==> src/rtl/delay_line_mc_pkg.sv <==
// ---------------------------------------------------------------------------
// dsp_delay_pkg
// Shared constants and helpers for the multi-channel tapped delay line.
//   f_depth_w : width needed to hold a depth/count value 0..max_stages
//   f_tap_lsb : bit offset of (stage, channel) inside the flattened tap bus
// ---------------------------------------------------------------------------
package dsp_delay_pkg;

    // Depth and fill count must represent 0..max_stages inclusive, so the
    // saturation value itself always fits in the counter.
    function automatic int f_depth_w(input int max_stages);
        return (max_stages < 1) ? 1 : $clog2(max_stages + 1);
    endfunction

    // Stage numbering starts at 1 (stage 1 is the newest sample); channels
    // of one stage sit next to each other in the flattened bus.
    function automatic int f_tap_lsb(input int stage, input int channel,
                                     input int nr_channels, input int data_width);
        return ((stage - 1) * nr_channels + channel) * data_width;
    endfunction

endpackage

==> src/rtl/delay_line_mc_if.sv <==
// ---------------------------------------------------------------------------
// delay_line_mc_if
// Bundles the control, data and status signals of the delay line.
//   i_ena        : shift enable
//   i_flush      : synchronous clear of stages and fill counter
//   i_depth      : requested output depth (saturated inside the design)
//   i_data       : newest sample, one slice per channel
//   o_data       : per-channel sample at the effective depth
//   o_taps       : every stage, every channel
//   o_fill_cnt   : accepted shifts since reset/flush, saturating
//   o_shift_done : fill count has reached the effective depth
// master drives the inputs (stimulus side), slave is the delay line.
// ---------------------------------------------------------------------------
import dsp_delay_pkg::*;

interface delay_line_mc_if #(
    parameter int gp_data_width  = 8,
    parameter int gp_nr_channels = 2,
    parameter int gp_max_stages  = 8
);
    localparam int C_DEPTH_W = f_depth_w(gp_max_stages);
    localparam int C_LANE_W  = gp_nr_channels * gp_data_width;

    logic                                i_ena;
    logic                                i_flush;
    logic [C_DEPTH_W-1:0]                i_depth;
    logic [C_LANE_W-1:0]                 i_data;
    logic [C_LANE_W-1:0]                 o_data;
    logic [gp_max_stages*C_LANE_W-1:0]   o_taps;
    logic [C_DEPTH_W-1:0]                o_fill_cnt;
    logic                                o_shift_done;

    modport master (
        output i_ena, i_flush, i_depth, i_data,
        input  o_data, o_taps, o_fill_cnt, o_shift_done
    );

    modport slave (
        input  i_ena, i_flush, i_depth, i_data,
        output o_data, o_taps, o_fill_cnt, o_shift_done
    );
endinterface

==> src/rtl/delay_line_mc_stage.sv <==
// ---------------------------------------------------------------------------
// dl_stage
// One delay stage holding all channels of a single time slot.
//   i_clk : rising-edge clock
//   i_rst : synchronous active-high reset
//   i_clr : synchronous clear (flush), same effect as reset
//   i_ena : load i_d when high
//   i_d   : sample from the previous stage (or the line input)
//   o_q   : registered sample
// ---------------------------------------------------------------------------
module dl_stage #(
    parameter int gp_width = 16
) (
    input  logic                i_clk,
    input  logic                i_rst,
    input  logic                i_clr,
    input  logic                i_ena,
    input  logic [gp_width-1:0] i_d,
    output logic [gp_width-1:0] o_q
);
    logic [gp_width-1:0] r_q;

    // Reset and flush both clear; a flush wins over a simultaneous enable so
    // the sample presented during a flush is discarded.
    always_ff @(posedge i_clk) begin
        if (i_rst || i_clr) begin
            r_q <= '0;
        end else if (i_ena) begin
            r_q <= i_d;
        end
    end

    assign o_q = r_q;
endmodule

==> src/rtl/delay_line_mc.sv <==
// ---------------------------------------------------------------------------
// delay_line_mc
// Multi-channel tapped delay line with runtime-selectable output depth.
//   i_clk : rising-edge clock
//   i_rst : synchronous active-high reset
//   bus   : delay_line_mc_if.slave (ena, flush, depth, data in;
//           data at depth, all taps, fill count, done flag out)
// Depth 0 is a combinational bypass; depths above gp_max_stages saturate.
// ---------------------------------------------------------------------------
import dsp_delay_pkg::*;

module delay_line_mc #(
    parameter int gp_data_width  = 8,
    parameter int gp_nr_channels = 2,
    parameter int gp_max_stages  = 8
) (
    input  logic                i_clk,
    input  logic                i_rst,
    delay_line_mc_if.slave      bus
);
    localparam int C_DEPTH_W = f_depth_w(gp_max_stages);
    localparam int C_LANE_W  = gp_nr_channels * gp_data_width;
    localparam logic [C_DEPTH_W-1:0] C_MAX = C_DEPTH_W'(gp_max_stages);

    // Index 0 is the line input, index k the output of stage k.
    logic [C_LANE_W-1:0]  w_stage [0:gp_max_stages];
    logic [C_DEPTH_W-1:0] w_depth_eff;
    logic [C_LANE_W-1:0]  w_data;
    logic [C_DEPTH_W-1:0] r_fill_cnt;

    assign w_stage[0] = bus.i_data;

    genvar k;
    generate
        for (k = 1; k <= gp_max_stages; k++) begin : g_stage
            dl_stage #(
                .gp_width (C_LANE_W)
            ) u_stage (
                .i_clk (i_clk),
                .i_rst (i_rst),
                .i_clr (bus.i_flush),
                .i_ena (bus.i_ena),
                .i_d   (w_stage[k-1]),
                .o_q   (w_stage[k])
            );
            assign bus.o_taps[f_tap_lsb(k, 0, gp_nr_channels, gp_data_width) +: C_LANE_W] = w_stage[k];
        end
    endgenerate

    // Fill counter tracks accepted shifts and sticks at the physical depth,
    // so it never wraps back below a valid depth.
    always_ff @(posedge i_clk) begin
        if (i_rst || bus.i_flush) begin
            r_fill_cnt <= '0;
        end else if (bus.i_ena && (r_fill_cnt != C_MAX)) begin
            r_fill_cnt <= r_fill_cnt + C_DEPTH_W'(1);
        end
    end

    // Requested depth clipped to the physical line length; 0 passes through.
    always_comb begin
        w_depth_eff = bus.i_depth;
        if (bus.i_depth > C_MAX) begin
            w_depth_eff = C_MAX;
        end
    end

    // Output mux: depth 0 selects the line input itself (zero latency).
    always_comb begin
        w_data = bus.i_data;
        for (int s = 1; s <= gp_max_stages; s++) begin
            if (int'(w_depth_eff) == s) begin
                w_data = w_stage[s];
            end
        end
    end

    assign bus.o_data       = w_data;
    assign bus.o_fill_cnt   = r_fill_cnt;
    assign bus.o_shift_done = (r_fill_cnt >= w_depth_eff);
endmodule

==> src/flat_wrapper.sv <==
// flat-port wrapper written by rule: the top's interface ports become plain ports
module delay_line_mc_flat 
#(
    parameter int gp_data_width  = 8,
    parameter int gp_nr_channels = 2,
    parameter int gp_max_stages  = 8
)
  (i_clk, i_rst, bus_i_ena, bus_i_flush, bus_i_depth, bus_i_data, bus_o_data, bus_o_taps, bus_o_fill_cnt, bus_o_shift_done);
  delay_line_mc_if #(.gp_data_width(gp_data_width), .gp_nr_channels(gp_nr_channels), .gp_max_stages(gp_max_stages)) bus_i ();
  input  logic i_clk;
  input  logic i_rst;
  input wire logic [$bits(bus_i.i_ena)-1:0] bus_i_ena;
  input wire logic [$bits(bus_i.i_flush)-1:0] bus_i_flush;
  input wire logic [$bits(bus_i.i_depth)-1:0] bus_i_depth;
  input wire logic [$bits(bus_i.i_data)-1:0] bus_i_data;
  output wire logic [$bits(bus_i.o_data)-1:0] bus_o_data;
  output wire logic [$bits(bus_i.o_taps)-1:0] bus_o_taps;
  output wire logic [$bits(bus_i.o_fill_cnt)-1:0] bus_o_fill_cnt;
  output wire logic [$bits(bus_i.o_shift_done)-1:0] bus_o_shift_done;
  assign bus_i.i_ena = bus_i_ena;
  assign bus_i.i_flush = bus_i_flush;
  assign bus_i.i_depth = bus_i_depth;
  assign bus_i.i_data = bus_i_data;
  assign bus_o_data = bus_i.o_data;
  assign bus_o_taps = bus_i.o_taps;
  assign bus_o_fill_cnt = bus_i.o_fill_cnt;
  assign bus_o_shift_done = bus_i.o_shift_done;
  delay_line_mc #(.gp_data_width(gp_data_width), .gp_nr_channels(gp_nr_channels), .gp_max_stages(gp_max_stages)) u_core (.i_clk(i_clk), .i_rst(i_rst), .bus(bus_i));
endmodule
==> config.mk <==
export PLATFORM = ihp-sg13g2
export DESIGN_NAME = delay_line_mc_flat
export DESIGN_NICKNAME = d
export VERILOG_FILES = /design/src/rtl/delay_line_mc_pkg.sv /design/src/rtl/delay_line_mc_if.sv /design/src/rtl/delay_line_mc_stage.sv /design/src/rtl/delay_line_mc.sv /design/src/flat_wrapper.sv
export SDC_FILE = /design/constraint.sdc
export NUM_CORES = 1
export LEC_CHECK = 0
export BUFFER_PORTS_ARGS = -buffer_cell sg13g2_buf_2
export CAP_MARGIN = 10
export CORE_MARGIN = 20
export CORE_UTILIZATION = 60
export DETAILED_ROUTE_END_ITERATION = 12
export GPL_TIMING_DRIVEN = 0
export HOLD_SLACK_MARGIN = 0.12
export PLACE_DENSITY = 0.87
export SYNTH_ARGS = -nofsm -noshare
export SYNTH_HDL_FRONTEND = slang
export SYNTH_HIERARCHICAL = 1
export SYNTH_SLANG_ARGS = --single-unit
export TNS_END_PERCENT = 20
==> constraint.sdc <==
create_clock -name i_clk -period 1.91 [get_ports i_clk]
set_input_delay 0.2865 -clock i_clk [delete_from_list [all_inputs] [get_ports i_clk]]
set_output_delay 0.2865 -clock i_clk [all_outputs]
set_load 0.01 [all_outputs]
* Word-level counts from Yosys, hierarchy flattened *
Index checks and enable logic that the tools add are counted.

operators by class
  $add $sub $neg = 1
  magnitude comparators = 2
  equal/unequal tests = 9
  muxes and demuxes = 9
  reductions and logical operators = 2

operator list
  kind                                                   count
  2-to-1 mux 16 bit                                      8
  equality test 4 bit (second input constant)            5
  equality test 4 x 3 -> 1 bit (second input constant)   2
  adder 4 x 1 -> 4 bit (second input constant)           1
  equality test 4 x 2 -> 1 bit (second input constant)   1
  >= comparator 4 bit                                    1
  greater-than comparator 4 bit (second input constant)  1
  2-to-1 mux 4 bit                                       1
  inequality test 4 bit (second input constant)          1
  logical AND 1 bit                                      1
  logical OR 1 bit                                       1

word-level totals
  register bits after elaboration = 132

* Depth between registers and ports, before layout *
Gate-level depths: netlist of run 1.

  word-level depth = 11
  mapped depth = 7
  depth with buffers taken out = 4

* Modules after synthesis *
The synthesis of run 1 kept the hierarchy.

by module, submodules not included
  module         instances  cells an instance  area each (µm²)  seq. area each (µm²)
  dl_stage       8          71                 1346.3           783.8
  delay_line_mc  1          282                3236.3           196.0

* Worst setup path after synthesis of run 1 *
No wires, ideal clock.

  kind = input port to output port
  start = in bus_i_depth[0]
  end = out bus_o_data[10]
  arrival time = 0.924 ns
  data required time = 1.623 ns
  path slack = 0.700 ns
  cell stages on the path = 7
  path buffers = 3
  path through = buf_16 -> and3_1 -> buf_4 -> buf_8 -> a221oi_1 -> nand2_1 -> o21ai_1

between the ends
  longest elaborated chain between the ends = 11

ends and longest elaborated chain
  what                            RTL line             text
  from (decl)                     flat_wrapper.sv:14   input wire logic [$bits(bus_i.i_depth)-1:0] bus_i_depth;
  greater-than comparator 4 bit   delay_line_mc.sv:63  if (bus.i_depth > C_MAX) begin
  2-to-1 mux 4 bit *              delay_line_mc.sv:63
  equality test 4 x 2 -> 1 bit    delay_line_mc.sv:72  if (int'(w_depth_eff) == s) begin
  2-to-1 mux 16 bit (7 in a row)  delay_line_mc.sv:72
  2-to-1 mux 16 bit *             delay_line_mc.sv:72
  to (decl)                       flat_wrapper.sv:16   output wire logic [$bits(bus_i.o_data)-1:0] bus_o_data;

Every way passes the cells marked *; elsewhere a longest branch is shown, timed or not.

* Worst setup path in the final report of run 1 *
  start = in bus_i_depth[1]
  end = out bus_o_data[2]

Same word-level chain as after synthesis.

==> flow_summary_export.csv, run 1 <==
group,metric,value,unit
logic_synthesis,seq_area_frac_synth,46.17,%
logic_synthesis,ys_warn_count,12,
power_and_ir_drop,power.switching,1.374,mW
finish,area_delta_synth_final,33.38,%
timing,clock_skew,0.006469,ns
power_and_ir_drop,p_leak,385.0,nW
timing,report.final.hold_viol_count,0,
finish,n_antenna_cell,0,
drt,routed_wl,40.19,mm
floorplan,std_cell_rows,39,
timing,final_max_slew_viol_count,0,
logic_synthesis,synth_top_cell_area_share,46.17,%
logic_synthesis,synthesis.area_per_instance,16.48,µm²
drt,drc_errors,0,
global_routing,metal2_usage,38.57,%
power_and_ir_drop,power.ir.vdd_worst,0.006942,V
finish,final_cell_count_no_fill,1277,
floorplan,effective_utilization_at_floorplan,62.44,%
global_routing,grt_start_max_net_pins,17,
power_and_ir_drop,seqPwrFrac,47.9,%
setup_path,type_of_the_worst_setup_path,"input pin to output port",
drt,detail_route.wl_per_cell,31.47,µm
placement,placement.cell_area,16940,µm²
timing,grt_setup_unrepaired,"no",
clock_network,clock-root-buffer,"sg13g2_buf_8",
drt,firstDrtPassIters,5,
finish,combined_area_of_the_multi_input_logic_cells,6274,µm²
global_routing,grt_use_total,14.38,%
logic_synthesis,synth_top_area_cell,"sg13g2_dfrbpq_1",
logic_synthesis,synth-seq-cells,132,
logic_synthesis,yosys-top-cells-count,"sg13g2_nand2_1, sg13g2_dfrbpq_1, sg13g2_nand2b_1, sg13g2_a21oi_1, sg13g2_a21oi_2",
power_and_ir_drop,power_consumption,7.882,mW
drt,route.vias.total,7740,
timing,layout_worst_path_cycle_share,95.93,%
finish,final_util,83.29,%
timing,number_of_max_fanout_violations_in_the_final_report,1,
setup_path,slowest_stage_cell_cp,"sg13g2_buf_1",
setup_path,crit_path_end_kind,"output port",
clock_network,worstSkewPairLatency,0.38,ns
logic_synthesis,yosys.cell_count.top_type,"sg13g2_nand2_1",
global_routing,grt_util_metal3,19.68,%
logic_synthesis,number_of_distinct_library_cells_after_synthesis,28,
timing,max-slew-margin-rel,84.36,%
logic_synthesis,synthesis.instances,850,
clock_network,clock_sink_count,132,
hold_path,type_of_the_worst_min_delay_path,"input pin to flip-flop",
timing,period_needed,1.832,ns
finish,ff_latch_area,6467,µm²
timing,setup_violating_endpoint_count_in_the_final_report,0,
timing,worstMarginPinSlew,0.3922,ns
setup_path,critical-path-max-stage-delay,0.21,ns
power_and_ir_drop,cellPowerDensity,421.9,nW/µm²
floorplan,fp.dieW,192.8,µm
placement,place_hpwl,31.27,mm
setup_path,path_cells,"buf_2 > buf_8 > buf_2 > buf_2 > buf_1 > o21ai_1 > a221oi_1 > nand2_1 > o21ai_1 > buf_2",
global_routing,grtUsagemetal4,1.661,%
setup_path,arrival,1.55,ns
setup_path,worst_ep_required_time,1.62,ns
floorplan,die_h,192.8,µm
clock_network,cts-buffers-inserted,49,
drt,drt_first_iter_violations,726,
status,outcome,"finished, violations left",
clock_network,cts_htree_levels,5,
global_routing,grt_pass1_vias,7391,
timing,holdWs,0.1497,ns
global_routing,grt-busiest-layer,"Metal2",
power_and_ir_drop,combinationalPowerShare,7.2,%
logic_synthesis,ys.flop_type,"sg13g2_dfrbpq_1",
logic_synthesis,post_synth_main_area_contributors,"sg13g2_dfrbpq_1, sg13g2_nand2b_1, sg13g2_a21oi_2",
drt,remaining_antenna_violation_count_after_routing,0,
logic_synthesis,netlist_area,14010,µm²
finish,post_route_cells_drive_above_1_share,28.11,%
job,cap_violations,0,
global_routing,wire_length_of_the_first_global_routing_pass,58.08,mm
status,violations_in_the_final_reports,"max-fanout violations",
finish,layout.filler_cells,841,
global_routing,grt.overflow.total,0,
power_and_ir_drop,p_clk_share,44.9,%
finish,stdcell_area,18680,µm²
power_and_ir_drop,p_sw_share,17.43,%
setup_path,cpMostUsedCell,"sg13g2_buf_2",
clock_network,path_clk_slew,0.03,ns
global_routing,grt_antenna_before_repair,0,
clock_network,tritoncts_clock_tree,"done",
drt,avgViaCountPerCell,6.061,
placement,post-place-cells,1211,
setup_path,path_max_fanout,8,
floorplan,tapcell.inserted,0,
floorplan,die-area,37170,µm²
finish,layout.nets,1299,
setup_path,timing.critical_path.from_type,"input pin",
power_and_ir_drop,power.internal,6.508,mW
placement,port-buffer-count,170,
timing,clock.fmax,0.5458,GHz
floorplan,num_io_pins,173,
clock_network,clk_path_buf_depth,3,
placement,final_replace_weighted_congestion,0.5335,
floorplan,design.core.area,22430,µm²
-- cells in the final DEF (no fill, tap or decap), drive strengths merged --
| cell type | n |
|---|---|
| xnor2 | 2 |
| nand3 | 1 |
| nand2b | 130 |
| buf | 355 |
| nor2 | 17 |
| nor2b | 20 |
| and3 | 1 |
| or2 | 9 |
| o21ai | 50 |
| dfrbpq | 132 |
| nor3 | 20 |
| mux2 | 1 |
| nand2 | 145 |
| dlygate4sd3 | 12 |
| xor2 | 1 |
| a22oi | 16 |
| inv | 39 |
| a221oi | 17 |
| mux4 | 16 |
| tiehi | 132 |
| a21oi | 161 |
-- what timing repair did --
action	CTS	global route
setup buffers	1	0
endpoints found under the hold margin	11	1
pin swaps	1	0
endpoints found under the setup margin	8	6
hold buffers	11	1
gates resized for setup	4	4
-- power by group through the flow --
stage | Sequential [mW] | Combinational (mW) | Clock, mW
after floorplan | 3.80 | 0.346 | 0
after global placement | 3.80 | 0.471 | 0
after detailed placement | 3.80 | 0.526 | 0
after CTS | 3.78 | 0.547 | 3.54
after global routing | 3.78 | 0.601 | 3.70
final | 3.78 | 0.569 | 3.54
-- logic make-up (layout without fill, tap and decap cells) --
| family | Yosys count | after routing | share of synthesized area, % |
|---|---|---|---|
| DFF | 132 | 132 | 46.17 |
| other | 9 | 132 | 0.4663 |
| AOI/OAI and AO/OA | 244 | 244 | 19.78 |
| muxes | 17 | 17 | 4.482 |
| and+or+nand+nor | 343 | 343 | 20.22 |
| buffers and inverters | 102 | 406 | 8.575 |
| xor gates and xnor gates | 3 | 3 | 0.3109 |
-- worst max-delay path, delay by kind of cell --
kind / cells / cell delay (ns)
and+or+nand+nor: 1 / 0.07
buffers and inverters: 6 / 0.78
AOI/OAI and AO/OA: 3 / 0.41
-- path summary, 6_finish.rpt --
check	from	endpoint	slack [ns]	depth (start not counted)
worst max-delay path	bus_i_depth[1]	bus_o_data[2]	0.08	10
worst min-delay path	bus_i_data[10]	u_core/g_stage[1].u_stage/o_q[10]	0.15	3
worst max register to register	u_core/bus.o_fill_cnt[1]	u_core/bus.o_fill_cnt[3]	0.99	4
worst min register to register	u_core/g_stage[2].u_stage/o_q[14]	u_core/g_stage[3].u_stage/o_q[14]	0.33	2
-- layer usage --
layer	vias up	routed length [µm]
Metal4	10	4417
Metal5	-	56
Metal3	514	15480
Metal2	3501	20230
Metal1	3715	-
-- state kept, by name, indices dropped and copies added, names as in the netlist --
name	count
u_core/bus.o_fill_cnt	4
u_core/g_stage.u_stage/o_q	128
-- final cells by class --
class / count / area share [%]
repair buffers: 251 / 12.08
inverters: 35 / 1.029
clock inverters: 4 / 0.1165
plain buffers: 67 / 5.400
clock buffers: 49 / 8.051
tie cells: 132 / 5.128
multi-input cells: 607 / 33.58
flip-flops and latches: 132 / 34.61
-- stage by stage --
| stage | setup WS, ns | TNS [ns] |
|---|---|---|
| 2_1_floorplan | 0.6997 | 0 |
| 3_3_place_gp | 0.2988 | 0 |
| 3_5_place_dp | -0.2001 | -1.330 |
| 4_1_cts | 0.04029 | 0 |
| 5_1_grt | 0.01244 | 0 |
| 6_report | 0.07770 | 0 |
Power figures use the tool's default switching activity.
==> run 2, diff against run 1 <==
CELL_PAD_IN_SITES_DETAIL_PLACEMENT = 0   (was default)
CELL_PAD_IN_SITES_GLOBAL_PLACEMENT = 2   (was default)
CORE_UTILIZATION = 40   (was 60)
PLACE_DENSITY = default   (was 0.87)
PLACE_DENSITY_LB_ADDON = 0.1   (was default)
SLEW_MARGIN = 10   (was default)
==> run 2 against run 1 <==
  * The run still ends with max-fanout violations unresolved
  * Critical path depth rose by 1
  * Die area rose by 39%
  * Hold slack improved by 0.13 ns
  * Combinational power fell by 0.9%
  * Total power rose by 0.32%
  * Fmax barely moved
  * Flip-flop and latch count did not move
  * Sequential power barely moved
  * Global-route usage fell by 3.7 points
  * Worst setup slack barely moved
  * Highest routed layer is now Metal4
==> flow_summary_export.csv, run 2 (synthesis gave the netlist of run 1 again) <==
group,metric,value,unit
status,outcome,"finished, violations left",
status,violations_in_the_final_reports,"max-fanout violations",
global_routing,wire_length_of_the_first_global_routing_pass,59.99,mm
setup_path,type_of_the_worst_setup_path,"input pin to output port",
floorplan,effective_utilization_at_floorplan,41.35,%
power_and_ir_drop,power.ir.vdd_worst,0.006877,V
timing,clock.fmax,0.5458,GHz
drt,drc_errors,0,
setup_path,crit_path_end_kind,"output port",
timing,clock_skew,0.02236,ns
finish,post_route_cells_drive_above_1_share,28.24,%
finish,largest_register_ffs,128,
drt,routed-wl-metal3,19.91,mm
drt,avgViaCountPerCell,5.596,
finish,layout.filler_cells,1947,
setup_path,worst_r2r_endpoint,"u_core/bus.o_fill_cnt[3]",
timing,report.final.hold_viol_count,0,
finish,layout.nets,1304,
timing,final_max_slew_viol_count,0,
floorplan,die_h,227.1,µm
finish,n_antenna_cell,0,
placement,dpl_worst_slack,-0.3067,ns
setup_path,critical-path-max-stage-delay,0.17,ns
setup_path,setup.reg_to_reg.worst_slack,1.08,ns
floorplan,num_io_pins,173,
power_and_ir_drop,power.internal,6.515,mW
drt,routed_wl,41.22,mm
setup_path,worst_r2r_startpoint,"u_core/bus.o_fill_cnt[1]",
clock_network,clock_sink_count,132,
clock_network,path_clk_slew,0.03,ns
drt,metal4_length,550,µm
hold_path,min_delay_path_depth,3,
power_and_ir_drop,seqPwrFrac,47.8,%
drt,remaining_antenna_violation_count_after_routing,0,
drt,routedLengthmetal2,20.76,mm
floorplan,die-area,51590,µm²
global_routing,grt_start_max_net_pins,17,
job,cap_violations,0,
floorplan,std_cell_rows,48,
timing,max-slew-margin-rel,84.17,%
setup_path,path_max_fanout,8,
floorplan,tapcell.inserted,0,
clock_network,cts_htree_levels,5,
clock_network,tritoncts_clock_tree,"done",
floorplan,design.core.area,33880,µm²
global_routing,grt_antenna_before_repair,0,
finish,area_delta_synth_final,33.94,%
drt,detail_route.wl_per_cell,32.15,µm
timing,period_needed,1.832,ns
clock_network,cts-buffers-inserted,49,
placement,place_hpwl,33.53,mm
global_routing,grt_pass1_vias,7605,
placement,final_replace_weighted_congestion,0.5543,
power_and_ir_drop,power_consumption,7.907,mW
power_and_ir_drop,cellPowerDensity,421.5,nW/µm²
hold_path,type_of_the_worst_min_delay_path,"input pin to flip-flop",
drt,highest-signal-layer,"Metal4",
setup_path,worst_ep_required_time,1.62,ns
setup_path,cpMostUsedCell,"sg13g2_buf_2",
global_routing,grt.overflow.total,0,
timing,worstMarginPinSlew,0.3969,ns
clock_network,worstSkewPairLatency,0.39,ns
power_and_ir_drop,p_sw_share,17.60,%
clock_network,clock-root-buffer,"sg13g2_buf_8",
drt,firstDrtPassIters,5,
timing,finalSetupTns,0,ns
timing,layout_worst_path_cycle_share,95.92,%
setup_path,path_cells,"buf_2 > buf_8 > buf_2 > inv_2 > buf_2 > nor2_2 > buf_1 > buf_2 > a22oi_1 > o21ai_1 > buf_2",
drt,drt_first_iter_violations,300,
placement,port-buffer-count,170,
setup_path,crit_start,"bus_i_depth[2]",
setup_path,timing.critical_path.from_type,"input pin",
power_and_ir_drop,p_clk_share,45.1,%
drt,route.vias.total,7174,
timing,grt_setup_unrepaired,"yes",
timing,fin_ws,0.07796,ns
timing,number_of_max_fanout_violations_in_the_final_report,1,
finish,leading_cell_type_in_the_layout_fill_and_taps_excluded,"sg13g2_buf_2",
hold_path,timing.hold.worst.start,"bus_i_flush",
setup_path,arrival,1.55,ns
setup_path,r2r_cells,4,
power_and_ir_drop,combinationalPowerShare,7.1,%
setup_path,slowest_stage_cell_cp,"sg13g2_buf_2",
finish,layout.cells.most_common_list,"sg13g2_buf_2, sg13g2_nand2_1, sg13g2_dfrbpq_1, sg13g2_tiehi, sg13g2_nand2b_1",
timing,setup_violating_endpoint_count_in_the_final_report,0,
clock_network,clk_path_buf_depth,3,
power_and_ir_drop,p_leak,1053,nW
power_and_ir_drop,power.switching,1.391,mW
finish,final_util,55.38,%
global_routing,grt_use_total,10.64,%
floorplan,fp.dieW,227.1,µm
hold_path,hold_path_end,"u_core/bus.o_fill_cnt[3]",
run 2: cell count changes in the layout (fill, tap and decap cells not counted), sizes merged:
cell / change
dlygate4sd3: +4
buf: +1
run 2: how the worst max path moves through the flow:
stage	endpoint	slack (ns)
finish	bus_o_data[10]	0.08
global route	bus_o_data[10]	-0.003
CTS	bus_o_data[10]	0.02
detailed placement	bus_o_data[10]	-0.31
global placement	bus_o_data[10]	0.16
floorplan	bus_o_data[10]	0.70
run 2: metal layers:
layer,track usage (%),up-vias
Metal1,-,3724
Metal2,24.96,3350
Metal3,18.29,100
Metal4,0,0
Metal5,0,-
run 2: area by class of cell:
class	count	area [µm²]	share of cell area, %
flip-flops and latches	132	6467	34.47
multi-input cells	607	6274	33.44
repair buffers	256	2335	12.45
clock buffers	49	1504	8.017
plain buffers	67	1009	5.377
tie cells	132	958.0	5.106
inverters	35	192.3	1.025
clock inverters	4	21.77	0.1161
run 2: repair_timing:
| item | in CTS | in global routing |
|---|---|---|
| setup endpoints to repair | 12 | 11 |
| hold endpoints to repair | 16 | 0 |
| hold buffers | 16 | 0 |
| gates resized for setup | 4 | 7 |
| setup buffers | 1 | 0 |
| gates cloned | 0 | 0 |
| pin swaps | 1 | 1 |
run 2: through the flow:
| stage | instance area, µm² | hold WS (ns) | std cells |
|---|---|---|---|
| floorplan | 14900 | 0.3139 | 973 |
| global route | 18760 | 0.2845 | 1282 |
| global placement | 16440 | 0.3204 | 1143 |
| CTS | 18740 | 0.2397 | 1282 |
| detailed placement | 16940 | 0.3226 | 1212 |
| finish | 18760 | 0.2797 | 1282 |
run 2: worst max-delay path, delay by kind of cell:
kind / cells / cell delay (ns)
buffers and inverters: 8 / 0.92
AOI/OAI and AO/OA: 2 / 0.24
and+or+nand+nor: 1 / 0.11
run 2: power groups by stage:
stage               sequential [mW]  combinational [mW]  clock (mW)
floorplan                      3.80               0.346           0
detailed placement             3.81               0.532           0
global route                   3.78               0.612        3.75
CTS                            3.78               0.557        3.59
global placement               3.81               0.493           0
finish                         3.78               0.564        3.57
==> run 3, diff against run 2 <==
CORE_ASPECT_RATIO = 2   (was default)
==> run 3 against run 2 <==
  * The run still ends with max-fanout violations unresolved
  * First-iteration DRC count rose by 29%
  * Clock power barely moved
  * Clock-buffer cell count did not move
  * Utilization fell by 0.86 points
  * Global-route usage fell by 0.53 points
  * Flip-flop and latch count did not move
  * Via count fell by 2.3%
  * Register-to-register slack improved by 0.02 ns
  * Hold slack got worse by 0.044 ns
  * Critical path type unchanged
==> flow_summary_export.csv, run 3 (synthesis gave the netlist of run 1 again) <==
group,metric,value,unit
job,cap_violations,0,
finish,n_antenna_cell,0,
timing,fin_ws,0.06951,ns
placement,place_hpwl,32.77,mm
power_and_ir_drop,p_leak,1085,nW
timing,grt_setup_unrepaired,"no",
clock_network,clock-root-buffer,"sg13g2_buf_8",
global_routing,grt_start_max_net_pins,17,
floorplan,design.core.area,34430,µm²
floorplan,fp.dieW,172.3,µm
placement,post-place-cells,1211,
clock_network,cts-buffers-inserted,49,
global_routing,wire_length_of_the_first_global_routing_pass,56.71,mm
placement,final_replace_weighted_congestion,0.5582,
floorplan,tapcell.inserted,0,
global_routing,grtUsagemetal4,0,%
clock_network,clock_sink_count,132,
setup_path,path_max_fanout,8,
floorplan,effective_utilization_at_floorplan,40.69,%
finish,final_cell_count_no_fill,1281,
placement,dpl_worst_slack,-0.4206,ns
drt,drt_first_iter_violations,388,
finish,layout.nets,1303,
drt,routed_wl,39.55,mm
global_routing,grt_use_total,10.12,%
finish,area_delta_synth_final,34.00,%
setup_path,worst_ep_required_time,1.62,ns
drt,drc_errors,0,
timing,finalSetupTns,0,ns
global_routing,grt_antenna_before_repair,0,
drt,detail_route.wl_per_cell,30.87,µm
timing,layout_worst_path_cycle_share,96.36,%
drt,avgViaCountPerCell,5.473,
global_routing,metal2_usage,26.80,%
power_and_ir_drop,power.ir.vdd_worst,0.01236,V
timing,number_of_max_fanout_violations_in_the_final_report,1,
clock_network,tritoncts_clock_tree,"done",
setup_path,type_of_the_worst_setup_path,"input pin to output port",
timing,clock.fmax,0.5433,GHz
clock_network,clk_path_buf_depth,3,
clock_network,worstSkewPairLatency,0.38,ns
finish,layout.cells.most_common_list,"sg13g2_buf_2, sg13g2_nand2_1, sg13g2_dfrbpq_1, sg13g2_tiehi, sg13g2_nand2b_1",
placement,port-buffer-count,170,
finish,largest_register_ffs,128,
drt,firstDrtPassIters,4,
global_routing,grt-busiest-layer,"Metal2",
drt,route.vias.total,7011,
clock_network,cts_htree_levels,5,
finish,post_route_cells_drive_above_1_share,28.49,%
floorplan,std_cell_rows,69,
timing,max-slew-margin-rel,84.70,%
timing,clock_skew,0.01106,ns
timing,worstMarginPinSlew,0.3837,ns
timing,period_needed,1.840,ns
drt,remaining_antenna_violation_count_after_routing,0,
floorplan,die-area,52500,µm²
global_routing,grt_pass1_vias,7058,
timing,holdWs,0.2354,ns
timing,report.final.hold_viol_count,0,
setup_path,arrival,1.55,ns
global_routing,grt_util_metal3,14.77,%
hold_path,type_of_the_worst_min_delay_path,"input pin to flip-flop",
floorplan,die_h,304.6,µm
status,violations_in_the_final_reports,"max-fanout violations",
status,outcome,"finished, violations left",
timing,setup_violating_endpoint_count_in_the_final_report,0,
setup_path,timing.critical_path.from_type,"input pin",
clock_network,path_clk_slew,0.03,ns
global_routing,grt.overflow.total,0,
floorplan,num_io_pins,173,
timing,final_max_slew_viol_count,0,
setup_path,crit_path_end_kind,"output port",
power_and_ir_drop,cellPowerDensity,421.5,nW/µm²
finish,leading_cell_type_in_the_layout_fill_and_taps_excluded,"sg13g2_buf_2",
## run 3: final cells by class
type                    count  area [µm²]
tie cells                 132       958.0
plain buffers              67        1011
multi-input cells         607        6274
repair buffers            255        2342
clock buffers              49        1504
inverters                  35       192.3
flip-flops and latches    132        6467
fillers                  1982       15660
clock inverters             4       21.77
## run 3: per-layer routing
layer | wire, µm | share of wire, % | vias up
Metal5 | 0 | 0 | -
Metal4 | 1712 | 4.3 | 0
Metal3 | 16080 | 41 | 185
Metal2 | 21750 | 55 | 3106
Metal1 | - | - | 3720
## run 3: report_power, final
| group | switching (mW) | internal, mW |
|---|---|---|
| logic | 0.311 | 0.265 |
| clock network | 1.07 | 2.49 |
| registers | 0.0102 | 3.76 |
| total | 1.40 | 6.51 |
## run 3: stage by stage
step | power [mW] | area [µm²] | utilization (%)
2_1_floorplan | 4.150 | 14900 | -
3_3_place_gp | 4.307 | 16440 | 47.76
3_5_place_dp | 4.351 | 16940 | 49.19
4_1_cts | 7.942 | 18730 | 54.41
5_1_grt | 8.150 | 18770 | 54.52
6_report | 7.912 | 18770 | 54.52
## run 3: timing repair
item,4_1_cts,5_1_grt
setup endpoints to repair,13,12
cloned,0,0
endpoints found under the hold margin,15,1
pin swaps,1,2
setup buffers,1,0
resized for setup,7,9
hold buffers,15,1
## run 3: path summary, 6_finish.rpt
check	start	end	slack, ns	depth (start not counted)
worst max register to register	u_core/bus.o_fill_cnt[1]	u_core/bus.o_fill_cnt[3]	1.10	4
worst max-delay path	bus_i_depth[0]	bus_o_data[10]	0.07	8
worst min-delay path	bus_i_flush	u_core/bus.o_fill_cnt[2]	0.24	3
worst min register to register	u_core/g_stage[2].u_stage/o_q[2]	u_core/g_stage[3].u_stage/o_q[2]	0.32	2
## run 3: critical path: stages
cell and delay [ns]:
sg13g2_buf_16 0.06, sg13g2_buf_2 0.08, sg13g2_buf_1 0.28, sg13g2_buf_1 0.19
sg13g2_buf_1 0.22, sg13g2_a21oi_1 0.08, sg13g2_o21ai_1 0.21, sg13g2_buf_2 0.15
